### config.mk
export PLATFORM = ihp-sg13g2
export DESIGN_NAME = glb_stream_arbiter
export DESIGN_NICKNAME = d
export VERILOG_FILES = /design/src/rtl/glb_stream_pkg.sv /design/src/rtl/glb_rr_pick.sv /design/src/rtl/glb_stream_arbiter.sv
export SDC_FILE = /design/constraint.sdc
export NUM_CORES = 1
export LEC_CHECK = 0
export BUFFER_PORTS_ARGS = -buffer_cell sg13g2_buf_4
export CORE_AREA = 18 18 91 147
export DETAILED_ROUTE_END_ITERATION = 8
export DIE_AREA = 0 0 109 165
export GPL_ROUTABILITY_DRIVEN = 0
export GPL_TIMING_DRIVEN = 0
export PLACE_DENSITY_LB_ADDON = 0.12
export SLEW_MARGIN = 30
export SYNTH_ARGS = -nofsm -noshare
export SYNTH_HDL_FRONTEND = slang
export SYNTH_SLANG_ARGS = --single-unit
### constraint.sdc
create_clock -name clk -period 3.2 [get_ports clk]
set_input_delay 0.64 -clock clk [delete_from_list [all_inputs] [get_ports clk]]
set_output_delay 0.64 -clock clk [all_outputs]
set_load 0.05 [all_outputs]
### src/rtl/glb_stream_pkg.sv
// Shared definitions for the GLB token stream arbiter: token width, the
// end-of-stream marker, the FSM state type and small helper functions.
package glb_stream_pkg;

   localparam int GLB_DATA_W = 17;

   // Token that closes a stream; only an exact 17-bit match counts.
   localparam logic [GLB_DATA_W-1:0] DONE_TOKEN = 17'h10100;

   typedef enum logic [1:0] {
      IDLE = 2'd0,
      ARB  = 2'd1,
      PASS = 2'd2,
      FIN  = 2'd3
   } arb_state_e;

   // Full-width equality; tokens that share only some bits with DONE pass through.
   function automatic logic is_done_token(input logic [GLB_DATA_W-1:0] tok);
      return tok == DONE_TOKEN;
   endfunction

   // Index width for a requester count, never narrower than one bit.
   function automatic int idx_width(input int n);
      return (n > 1) ? $clog2(n) : 1;
   endfunction

endpackage

### src/rtl/glb_rr_pick.sv
// Combinational round-robin picker: returns the first requesting index at or
// after the pointer, wrapping around the requester count.
module glb_rr_pick #(
   parameter int N     = 4,
   parameter int IDX_W = 2
) (
   input  logic [N-1:0]     req_i,
   input  logic [IDX_W-1:0] rr_ptr_i,
   output logic [IDX_W-1:0] winner_o,
   output logic             any_o
);

   // rot_idx[k] is the requester examined at priority position k.
   logic [IDX_W-1:0] rot_idx [N];

   genvar gi;
   for (gi = 0; gi < N; gi++) begin : g_rot
      assign rot_idx[gi] = (int'(rr_ptr_i) + gi >= N) ? IDX_W'(int'(rr_ptr_i) + gi - N)
                                                       : IDX_W'(int'(rr_ptr_i) + gi);
   end

   // Scan from lowest priority to highest so the last hit (closest to the pointer) wins.
   always_comb begin
      winner_o = '0;
      any_o    = 1'b0;
      for (int k = N - 1; k >= 0; k--) begin
         if (req_i[rot_idx[k]]) begin
            winner_o = rot_idx[k];
            any_o    = 1'b1;
         end
      end
   end

endmodule

### src/rtl/glb_stream_arbiter.sv
// Shares one GLB token output among NUM_REQ stream sources. A source owns the
// output from its first token through its DONE token; ownership rotates
// round-robin. Each source retires after STREAMS_PER_REQ DONE tokens and the
// block raises a sticky done once all have retired and the output has drained.
module glb_stream_arbiter
   import glb_stream_pkg::*;
#(
   parameter int  NUM_REQ         = 4,
   parameter int  DATA_W          = GLB_DATA_W,
   parameter int  STREAMS_PER_REQ = 1,
   localparam int IDX_W           = idx_width(NUM_REQ)
) (
   input  logic                      clk,
   input  logic                      rst_n,
   input  logic                      flush,
   input  logic [NUM_REQ*DATA_W-1:0] in_data,
   input  logic [NUM_REQ-1:0]        in_valid,
   output logic [NUM_REQ-1:0]        in_ready,
   output logic [DATA_W-1:0]         out_data,
   output logic                      out_valid,
   input  logic                      out_ready,
   output logic [IDX_W-1:0]          grant_id,
   output logic                      busy,
   output logic                      done
);

   localparam logic [7:0] SPR = 8'(STREAMS_PER_REQ);

   arb_state_e        state_q;
   logic              flush_q;
   logic              out_valid_q;
   logic [DATA_W-1:0] out_data_q;
   logic [IDX_W-1:0]  grant_q;
   logic [IDX_W-1:0]  rr_ptr_q;
   logic              busy_q;
   logic              done_q;
   logic [7:0]        cnt_q [NUM_REQ];
   logic [7:0]        cnt_d [NUM_REQ];
   logic [NUM_REQ-1:0] retired_q;
   logic [NUM_REQ-1:0] retired_d;

   logic [DATA_W-1:0] tok_arr [NUM_REQ];
   logic [DATA_W-1:0] sel_tok;
   logic [NUM_REQ-1:0] cand;
   logic [IDX_W-1:0]  pick_idx;
   logic              pick_any;
   logic              all_retired;
   logic              out_free;
   logic              pass_ready;
   logic              accept;
   logic              acc_done;
   logic [IDX_W-1:0]  next_ptr;

   genvar gi;

   // Unpack the per-requester token lanes.
   for (gi = 0; gi < NUM_REQ; gi++) begin : g_lane
      assign tok_arr[gi] = in_data[gi*DATA_W +: DATA_W];
   end

   assign sel_tok     = tok_arr[grant_q];
   assign cand        = in_valid & ~retired_q;
   assign all_retired = &retired_q;

   glb_rr_pick #(
      .N     (NUM_REQ),
      .IDX_W (IDX_W)
   ) u_pick (
      .req_i    (cand),
      .rr_ptr_i (rr_ptr_q),
      .winner_o (pick_idx),
      .any_o    (pick_any)
   );

   // The output register can take a token when empty or draining this cycle.
   assign out_free   = !out_valid_q || out_ready;
   assign pass_ready = (state_q == PASS) && !flush && out_free;
   assign accept     = pass_ready && in_valid[grant_q];
   assign acc_done   = accept && is_done_token(sel_tok);
   assign next_ptr   = (int'(grant_q) == NUM_REQ - 1) ? '0 : grant_q + IDX_W'(1);

   // Only the granted lane sees ready; flush masks it combinationally.
   for (gi = 0; gi < NUM_REQ; gi++) begin : g_ready
      assign in_ready[gi] = pass_ready && (grant_q == IDX_W'(gi));
   end

   // Per-requester stream counters (saturating) and retirement flags.
   for (gi = 0; gi < NUM_REQ; gi++) begin : g_cnt
      logic hit;
      assign hit = acc_done && (grant_q == IDX_W'(gi));
      assign cnt_d[gi]     = flush ? 8'd0 :
                             (hit && cnt_q[gi] < SPR) ? cnt_q[gi] + 8'd1 : cnt_q[gi];
      assign retired_d[gi] = flush ? 1'b0 :
                             (retired_q[gi] | (hit && cnt_q[gi] >= SPR - 8'd1));
   end

   // Register stream counters and the retired mask.
   always_ff @(posedge clk or negedge rst_n) begin
      if (!rst_n) begin
         for (int i = 0; i < NUM_REQ; i++) begin
            cnt_q[i] <= 8'd0;
         end
         retired_q <= '0;
      end else begin
         for (int i = 0; i < NUM_REQ; i++) begin
            cnt_q[i] <= cnt_d[i];
         end
         retired_q <= retired_d;
      end
   end

   // Control FSM plus the output token register and status flags.
   always_ff @(posedge clk or negedge rst_n) begin
      if (!rst_n) begin
         state_q     <= IDLE;
         flush_q     <= 1'b0;
         out_valid_q <= 1'b0;
         out_data_q  <= '0;
         grant_q     <= '0;
         rr_ptr_q    <= '0;
         busy_q      <= 1'b0;
         done_q      <= 1'b0;
      end else begin
         flush_q <= flush;
         if (flush) begin
            // A held token is dropped; grant_id keeps its last value.
            state_q     <= IDLE;
            out_valid_q <= 1'b0;
            rr_ptr_q    <= '0;
            busy_q      <= 1'b0;
            done_q      <= 1'b0;
         end else begin
            if (accept) begin
               out_data_q  <= sel_tok;
               out_valid_q <= 1'b1;
            end else if (out_ready) begin
               out_valid_q <= 1'b0;
            end

            case (state_q)
               IDLE: begin
                  // Arm on the falling edge of flush.
                  if (flush_q) begin
                     state_q <= ARB;
                  end
               end
               ARB: begin
                  if (all_retired) begin
                     state_q <= FIN;
                  end else if (pick_any) begin
                     grant_q <= pick_idx;
                     busy_q  <= 1'b1;
                     state_q <= PASS;
                  end
               end
               PASS: begin
                  if (acc_done) begin
                     rr_ptr_q <= next_ptr;
                     busy_q   <= 1'b0;
                     state_q  <= ARB;
                  end
               end
               FIN: begin
                  if (!out_valid_q) begin
                     done_q <= 1'b1;
                  end
               end
               default: begin
                  state_q <= IDLE;
               end
            endcase
         end
      end
   end

   assign out_data  = out_data_q;
   assign out_valid = out_valid_q;
   assign grant_id  = grant_q;
   assign busy      = busy_q;
   assign done      = done_q;

endmodule

==> flow_summary.json, run 1 <==
{
  "cts_made_buffers": 9,
  "grt_pass1_vias": 1732,
  "p_clk_share_pct": 11.2,
  "cts_resized": 0,
  "grt_use_total_pct": 7.19,
  "r2r-end": "rr_ptr_q[0]$_DFFE_PN0P_",
  "wirelength_um": 9010,
  "finalSetupViolCount": 0,
  "use_metal4_pct": 0,
  "fmax_mhz": 434,
  "power-per-cell-area_nw_per_um2": 328,
  "ys_types": 25,
  "clk_path_buf_depth": 2,
  "synthesis.nets": 229,
  "p_total_uw": 1690,
  "nNetsFinal": 353,
  "synth_cells": 153,
  "dr.pass1.iters": 4,
  "n_fill_cell": 479,
  "seqPwrFrac_pct": 43.1,
  "hold_violations": 0,
  "drt-metal2-wl_um": 5400,
  "report.final.slew_viol_count": 0,
  "rr_startpoint": "grant_id[1]$_DFFE_PN0P_",
  "holdPathEnd": "done$_DFFE_PN0P_",
  "avgRoutedWirePerCell_um": 32.6,
  "setup_tns_ns": 0,
  "combPwrFrac_pct": 45.7,
  "dpl.hpwl_um": 7770,
  "final_common_cell": "buf_4",
  "finalCritPeriodShare_pct": 72.0,
  "grt_max_degree": 9,
  "drc_errors": 0,
  "p_int_uw": 1190,
  "fp.dieArea_sq_um": 18000,
  "metal2_usage_pct": 20.8,
  "syn-cell-area_sq_um": 3470,
  "metal3_usage_pct": 9.68,
  "synth-main-ff-cell": "dfrbpq_1",
  "h-tree-depth": 3,
  "min_from": "done$_DFFE_PN0P_",
  "reg2reg_depth": 10,
  "metal4_length_um": 78,
  "grt_pass1_wl_um": 13300,
  "wl_metal3_um": 3530,
  "clk_pin_slew_ns": 0.04,
  "drt_iter0_markers": 108,
  "cts_setup_buffers": 0,
  "syn_avg_cell_area_sq_um": 22.7,
  "io_buffers": 101,
  "hold_class": "flip-flop to flip-flop",
  "grt_most_used_layer": "Metal2",
  "vias": 1582,
  "most-common-layout-cells": "buf_4 (111), dfrbpq_1 (31), mux2_1 (21)",
  "fin_crit_ns": 2.30,
  "leakage_uw": 0.289,
  "cts_hold_buf": 0,
  "max-vdd-ir-drop_mv": 1.74,
  "tapcell.inserted": 0,
  "yosys_warnings": 1,
  "cp-start-kind": "flip-flop",
  "yosysSeqAreaShare_pct": 43.8,
  "cts-root-buf": "buf_4",
  "crit_fanout": 8,
  "drv_fanout": 0,
  "p_sw_uw": 500,
  "drv_cap": 0,
  "worstMarginPinSlew_ns": 0.317,
  "die_w_um": 109,
  "globalRoute.totalOverflow": 0,
  "ios": 102,
  "r2r_setup_slack_ns": 1.13,
  "row_count": 33,
  "status": "completed",
  "rsz0062_at_grt": "false",
  "core-area_sq_um": 9040,
  "crit_arrival_ns": 1.66,
  "p_sw_share_pct": 29.6,
  "routed_via_density": 5.73,
  "area_delta_synth_final_pct": 48.7,
  "cts_tree": "done",
  "required_ns": 2.56,
  "relSlewSlack_pct": 87.3,
  "ant_nets": 0,
  "ys_ff_latch": 31,
  "crit_type": "flip-flop to primary output",
  "diodes": 0,
  "cts_sinks": 31,
  "start_util_pct": 38.4,
  "endpoint_kind": "primary output",
  "antenna_found_initial": 0,
  "layout-drive-gt1-share_pct": 42.8,
  "clk_latency_ns": 0.22,
  "finalClockSkew_ns": 0.00376,
  "die_h_um": 165,
  "holdPathStages": 2
}
power by group through the flow:
| stage | Sequential, uW | Combinational [uW] | Clock [uW] |
|---|---|---|---|
| 2_1_floorplan | 909 | 338 | 0 |
| 3_3_place_gp | 734 | 770 | 0 |
| 3_5_place_dp | 734 | 784 | 0 |
| 4_1_cts | 732 | 782 | 194 |
| 5_1_grt | 741 | 812 | 209 |
| 6_report | 729 | 774 | 189 |
layer usage:
layer | part of all wire [%] | up-vias
Metal5 | 0 | -
Metal2 | 60 | 700
Metal1 | - | 866
Metal3 | 39 | 16
Metal4 | 0.87 | 0
cells in the mapped netlist (2+ instances only):
master	count	area [sq um]
or2_1	5	45.4
mux2_1	21	381
inv_1	4	21.8
nand2_1	4	29.0
buf_2	2	18.1
nor2b_1	2	18.1
mux4_1	18	686
or3_1	2	25.4
nor3_1	3	27.2
nand4_1	5	54.4
nor2_1	13	94.3
dfrbpq_1	31	1520
nand2b_1	12	109
or4_1	3	43.5
buf_1	4	29.0
o21ai_1	9	81.6
a21oi_1	5	45.4
buf_16	3	136
cell type report:
type	instances	area [sq um]	area share, %
sequential	31	1520	29.4
clock buffer	9	131	2.53
buffer	11	221	4.29
multi-input combinational	107	1710	33.1
timing repair buffer	113	1550	30.1
inverter	4	21.8	0.422
clock inverter	1	5.44	0.105
worst max-delay path, cell delays in order, from the launching register on:
cell      delay (ns)
dfrbpq_1        0.23
buf_16          0.11
buf_16          0.07
buf_1           0.26
buf_1           0.17
buf_1           0.22
nand2b_1        0.15
nor2_1          0.08
buf_4           0.14
worst max path at each step:
stage / start / to / slack (ns)
2_1_floorplan: flush / in_ready[0] / 1.05
3_3_place_gp: flush / in_ready[0] / 1.13
3_5_place_dp: flush / out_data[12]$_DFFE_PN0P_ / 0.94
4_1_cts: grant_id[1]$_DFFE_PN0P_ / in_ready[2] / 0.86
5_1_grt: grant_id[1]$_DFFE_PN0P_ / in_ready[2] / 0.75
6_report: grant_id[1]$_DFFE_PN0P_ / in_ready[2] / 0.90
registers in the layout, summed over array words and instances (netlist names):
name	count
out_data	17
retired_q	4
grant_id	2
rr_ptr_q	2
state_q	2
busy	1
done	1
flush_q	1
out_valid	1
logic make-up after synthesis:
kind of cell / after synthesis / synth area share (%)
compound gates: 17 / 4.76
buf+inv: 15 / 7.00
flops: 31 / 43.8
mux: 39 / 30.7
simple gates: 51 / 13.7
stage by stage:
stage / setup WS (ns) / area [sq um] / std cells / hold WS (ns) / utilization (%)
after floorplan: 1.05 / 3470 / 153 / 0.275 / -
after global placement: 1.13 / 4940 / 254 / 0.274 / 54.6
after detailed placement: 0.939 / 5020 / 266 / 0.281 / 55.6
after CTS: 0.865 / 5160 / 276 / 0.299 / 57.1
after global routing: 0.745 / 5160 / 276 / 0.310 / 57.1
final: 0.896 / 5160 / 276 / 0.296 / 57.1
Note: power is estimated with default switching activity, not from simulation.
==> run 2, diff against run 1 <==
Clock period 3.2 ns to 2 ns, I/O delays scaled along.
==> flow_summary.json, run 2 (synthesis results as in run 1) <==
{
  "status": "completed",
  "hold_violations": 0,
  "start_util_pct": 38.4,
  "cts_tree": "done",
  "crit_fanout": 8,
  "avgRoutedWirePerCell_um": 32.7,
  "fin_crit_ns": 1.88,
  "die_h_um": 165,
  "hold_class": "input pin to flip-flop",
  "row_count": 33,
  "p_sw_uw": 801,
  "drt_iter0_markers": 85,
  "vias": 1572,
  "layout_setup_ws_ns": 0.116,
  "required_ns": 2.11,
  "endpoint_kind": "flip-flop",
  "holdPathEnd": "flush_q$_DFF_PN0_",
  "p_sw_share_pct": 29.5,
  "clk_path_buf_depth": 2,
  "ant_nets": 0,
  "drv_cap": 0,
  "seqCellArea_sq_um": 1520,
  "dpl.hpwl_um": 7770,
  "grt_use_total_pct": 7.19,
  "p_clk_share_pct": 11.1,
  "grt_pass1_wl_um": 13300,
  "clk_pin_slew_ns": 0.04,
  "cts_sinks": 31,
  "cts-root-buf": "buf_4",
  "fp.dieArea_sq_um": 18000,
  "r2r_setup_slack_ns": 0.12,
  "rr_startpoint": "grant_id[1]$_DFFE_PN0P_",
  "multi_input_area_sq_um": 1710,
  "finalCritPeriodShare_pct": 94.2,
  "p_int_uw": 1910,
  "cts_setup_buffers": 0,
  "globalRoute.totalOverflow": 0,
  "io_buffers": 101,
  "area_delta_synth_final_pct": 48.9,
  "core-area_sq_um": 9040,
  "finalSetupViolCount": 0,
  "crit_arrival_ns": 1.99,
  "seqPwrFrac_pct": 43.1,
  "place_ws_ns": -0.0669,
  "dr.pass1.iters": 4,
  "antenna_found_initial": 0,
  "grt_max_degree": 9,
  "min_from": "flush",
  "cp-start-kind": "flip-flop",
  "final_common_cell": "buf_4",
  "setup_tns_ns": 0,
  "report.final.slew_viol_count": 0,
  "combPwrFrac_pct": 45.8,
  "ios": 102,
  "cts_hold_buf": 0,
  "holdPathStages": 1,
  "reg2reg_depth": 8,
  "power-per-cell-area_nw_per_um2": 524,
  "drv_fanout": 0,
  "wirelength_um": 9020,
  "drc_errors": 0,
  "cts_made_buffers": 9,
  "max-vdd-ir-drop_mv": 2.38,
  "worstMarginPinSlew_ns": 0.296,
  "finalClockSkew_ns": 0.00359,
  "crit_type": "flip-flop to flip-flop",
  "largest_reg_flops": 17,
  "nNetsFinal": 353,
  "worstSetupStartpoint": "grant_id[1]$_DFFE_PN0P_",
  "most-common-layout-cells": "buf_4 (111), dfrbpq_1 (31), mux2_1 (21)",
  "tapcell.inserted": 0,
  "grt_pass1_vias": 1738,
  "rsz0062_at_grt": "false",
  "clk_latency_ns": 0.22,
  "layout-drive-gt1-share_pct": 44.2,
  "fmax_mhz": 531,
  "die_w_um": 109,
  "n_fill_cell": 481,
  "leakage_uw": 0.288,
  "relSlewSlack_pct": 88.2,
  "diodes": 0,
  "r2r-end": "rr_ptr_q[0]$_DFFE_PN0P_",
  "h-tree-depth": 3,
  "routed_via_density": 5.70,
  "p_total_uw": 2710,
  "hold_ws_ns": 0.270
}
run 2: how the worst max path moves through the flow:
stage                               to
3_3_place_gp   rr_ptr_q[0]$_DFFE_PN0P_
6_report       rr_ptr_q[0]$_DFFE_PN0P_
4_1_cts                    in_ready[2]
5_1_grt                    in_ready[1]
3_5_place_dp   rr_ptr_q[0]$_DFFE_PN0P_
2_1_floorplan              in_ready[0]
run 2: layout make-up:
cell class / instances / area share (%)
Inverter: 4 / 0.421
Multi-Input combinational cell: 107 / 33.1
Timing Repair Buffer: 113 / 30.2
Clock inverter: 1 / 0.105
Sequential cell: 31 / 29.4
Clock buffer: 9 / 2.53
Buffer: 11 / 4.28
run 2: worst max-delay path, stage by stage, from the launching register on:
cell and delay, ns:
dfrbpq_1 0.23, buf_16 0.11, buf_16 0.07, buf_2 0.17, mux4_1 0.29, nor4_2 0.17, nand4_1 0.20, nor3_1 0.31
mux2_1 0.22
run 2: power by group through the flow:
| stage | Clock (uW) | Sequential, uW | Combinational (uW) |
|---|---|---|---|
| floorplan | 0 | 1450 | 541 |
| global placement | 0 | 1170 | 1230 |
| detailed placement | 0 | 1170 | 1250 |
| CTS | 310 | 1170 | 1250 |
| global route | 334 | 1190 | 1300 |
| finish | 302 | 1170 | 1240 |
run 2: timing repair:
action	CTS	global route
endpoints found under the setup margin	4	4
resized for setup	2	2
hold endpoints to repair	0	0
run 2: layer usage:
layer   wire length [um]  GRT usage [%]
Metal2              5430           20.8
Metal3              3510           9.70
Metal4                76              0
Metal5                 0              0
run 2: metrics by stage:
stage / instance area, sq um / cells / utilization [%]
6_report: 5170 / 276 / 57.2
2_1_floorplan: 3470 / 153 / -
3_3_place_gp: 4940 / 254 / 54.6
4_1_cts: 5160 / 276 / 57.1
5_1_grt: 5170 / 276 / 57.2
3_5_place_dp: 5020 / 266 / 55.6
==> run 3, diff against run 2 <==
==> constraint.sdc (replaced) <==
create_clock -name clk -period 1.8 [get_ports clk]
set_input_delay 0 -clock clk [delete_from_list [all_inputs] [get_ports clk]]
set_output_delay 0 -clock clk [all_outputs]
set_load 0.05 [all_outputs]
==> flow_summary.json, run 3 (synthesis results as in run 1) <==
{
  "fp.dieArea_sq_um": 18000,
  "required_ns": 1.91,
  "dpl.hpwl_um": 7770,
  "antenna_found_initial": 0,
  "r2r-end": "rr_ptr_q[1]$_DFFE_PN0P_",
  "cp-start-kind": "flip-flop",
  "status": "completed",
  "die_w_um": 109,
  "core-area_sq_um": 9040,
  "final_common_cell": "buf_4",
  "final_area_sq_um": 5240,
  "finalSetupViolCount": 0,
  "worstMarginPinSlew_ns": 0.235,
  "dr.pass1.iters": 4,
  "grt_use_total_pct": 7.21,
  "endpoint_kind": "flip-flop",
  "routed_via_density": 5.67,
  "metal4_length_um": 72,
  "cp_common_cell": "buf_4",
  "dpl_cell_area_sq_um": 5020,
  "start_util_pct": 38.4,
  "min_from": "out_ready",
  "crit_fanout": 8,
  "hold_class": "input pin to flip-flop",
  "place_ws_ns": -0.267,
  "rsz0062_at_grt": "false",
  "slowest_delay_ns": 0.23,
  "grt_pass1_vias": 1760,
  "fin_crit_ns": 1.68,
  "crit_arrival_ns": 1.79,
  "row_count": 33,
  "r2r_setup_slack_ns": 0.12,
  "grt_pass1_wl_um": 13400,
  "cts_tree": "done",
  "finalCritPeriodShare_pct": 93.6,
  "crit_family": "buffers and inverters",
  "cts_made_buffers": 9,
  "rr_startpoint": "grant_id[1]$_DFFE_PN0P_",
  "clk_pin_slew_ns": 0.04,
  "die_h_um": 165,
  "dp_cells": 266,
  "largest_reg_flops": 17,
  "h-tree-depth": 3,
  "most-common-layout-cells": "buf_4 (115), dfrbpq_1 (31), mux2_1 (21)",
  "holdPathStages": 3,
  "cp_num_buf_inv": 6,
  "cts_sinks": 31,
  "crit_type": "flip-flop to flip-flop",
  "hold_violations": 0,
  "layout_setup_ws_ns": 0.115,
  "io_buffers": 101,
  "fmax_mhz": 594,
  "clk_latency_ns": 0.22,
  "relSlewSlack_pct": 90.6,
  "max-vdd-ir-drop_mv": 2.49,
  "path_cells": "buf_16 > buf_16 > buf_4 > buf_1 > buf_4 > mux4_1 > nor2_1 > nand2_1 > or3_1 > buf_4 > mux2_1",
  "ios": 102,
  "reg2reg_depth": 11,
  "nNetsFinal": 356,
  "finalClockSkew_ns": 0.00369,
  "report.final.slew_viol_count": 0,
  "holdPathEnd": "out_valid$_DFFE_PN0P_",
  "grt_max_degree": 9,
  "tapcell.inserted": 0,
  "vias": 1581,
  "drv_fanout": 0,
  "p_total_uw": 3030,
  "final_cells": 279,
  "diodes": 0,
  "ant_nets": 0,
  "drt-metal2-wl_um": 5460,
  "clk_path_buf_depth": 2,
  "globalRoute.totalOverflow": 0,
  "wl_metal3_um": 3520,
  "layout-drive-gt1-share_pct": 45.2,
  "avgRoutedWirePerCell_um": 32.4,
  "cts-root-buf": "buf_4",
  "drv_cap": 0,
  "drc_errors": 0,
  "drt_iter0_markers": 83,
  "crit_path_top_delay_cell": "dfrbpq_1",
  "fin_util_pct": 58.0,
  "area_delta_synth_final_pct": 51.0,
  "power-per-cell-area_nw_per_um2": 578,
  "leakage_uw": 0.285,
  "wirelength_um": 9050
}
[run 3: worst max path at each step]
stage	depth (start not counted)	to	slack, ns	start
2_1_floorplan	6	rr_ptr_q[0]$_DFFE_PN0P_	0.19	grant_id[0]$_DFFE_PN0P_
3_3_place_gp	7	rr_ptr_q[0]$_DFFE_PN0P_	0.14	grant_id[1]$_DFFE_PN0P_
3_5_place_dp	10	rr_ptr_q[0]$_DFFE_PN0P_	-0.27	grant_id[1]$_DFFE_PN0P_
4_1_cts	10	rr_ptr_q[1]$_DFFE_PN0P_	0.02	grant_id[0]$_DFFE_PN0P_
5_1_grt	11	rr_ptr_q[1]$_DFFE_PN0P_	0.0005	grant_id[1]$_DFFE_PN0P_
6_report	11	rr_ptr_q[1]$_DFFE_PN0P_	0.12	grant_id[1]$_DFFE_PN0P_
[run 3: area by class of cell]
class                      count  area, sq um
fill                         476         3800
multi-input combinational    107         1720
timing repair buffer         116         1630
sequential                    31         1520
buffer                        11          221
clock buffer                   9          131
inverter                       4         21.8
clock inverter                 1         5.44
[run 3: report_power, final]
part / switching, uW / internal [uW]
clock: 152 / 184
sequential: 83.3 / 1210
combinational: 661 / 738
[run 3: worst min-delay path, cell delays in order]
cell      delay [ns]
buf_4           0.06
nand2b_1        0.10
o21ai_1         0.06
[run 3: per-layer routing]
layer   up-vias  global-route usage, %  part of all wire, %
Metal1      874                      -                    -
Metal2      693                   20.9                   60
Metal3       14                   9.70                   39
Metal4        0                      0                 0.80
Metal5        -                      0                    0
[run 3: what timing repair did]
| item | CTS | global route |
|---|---|---|
| gates resized for setup | 7 | 4 |
| hold endpoints to repair | 2 | 0 |
| setup endpoints to repair | 14 | 8 |
| setup buffers | 1 | 0 |
| hold buffers | 2 | 0 |
| pin swaps | 1 | 1 |
[run 3: stage by stage]
stage	hold slack (ns)	setup TNS (ns)
2_1_floorplan	0.0322	0
5_1_grt	0.0312	0
4_1_cts	0.0310	0
3_5_place_dp	0.0977	-1.41
3_3_place_gp	0.0969	0
6_report	0.0332	0
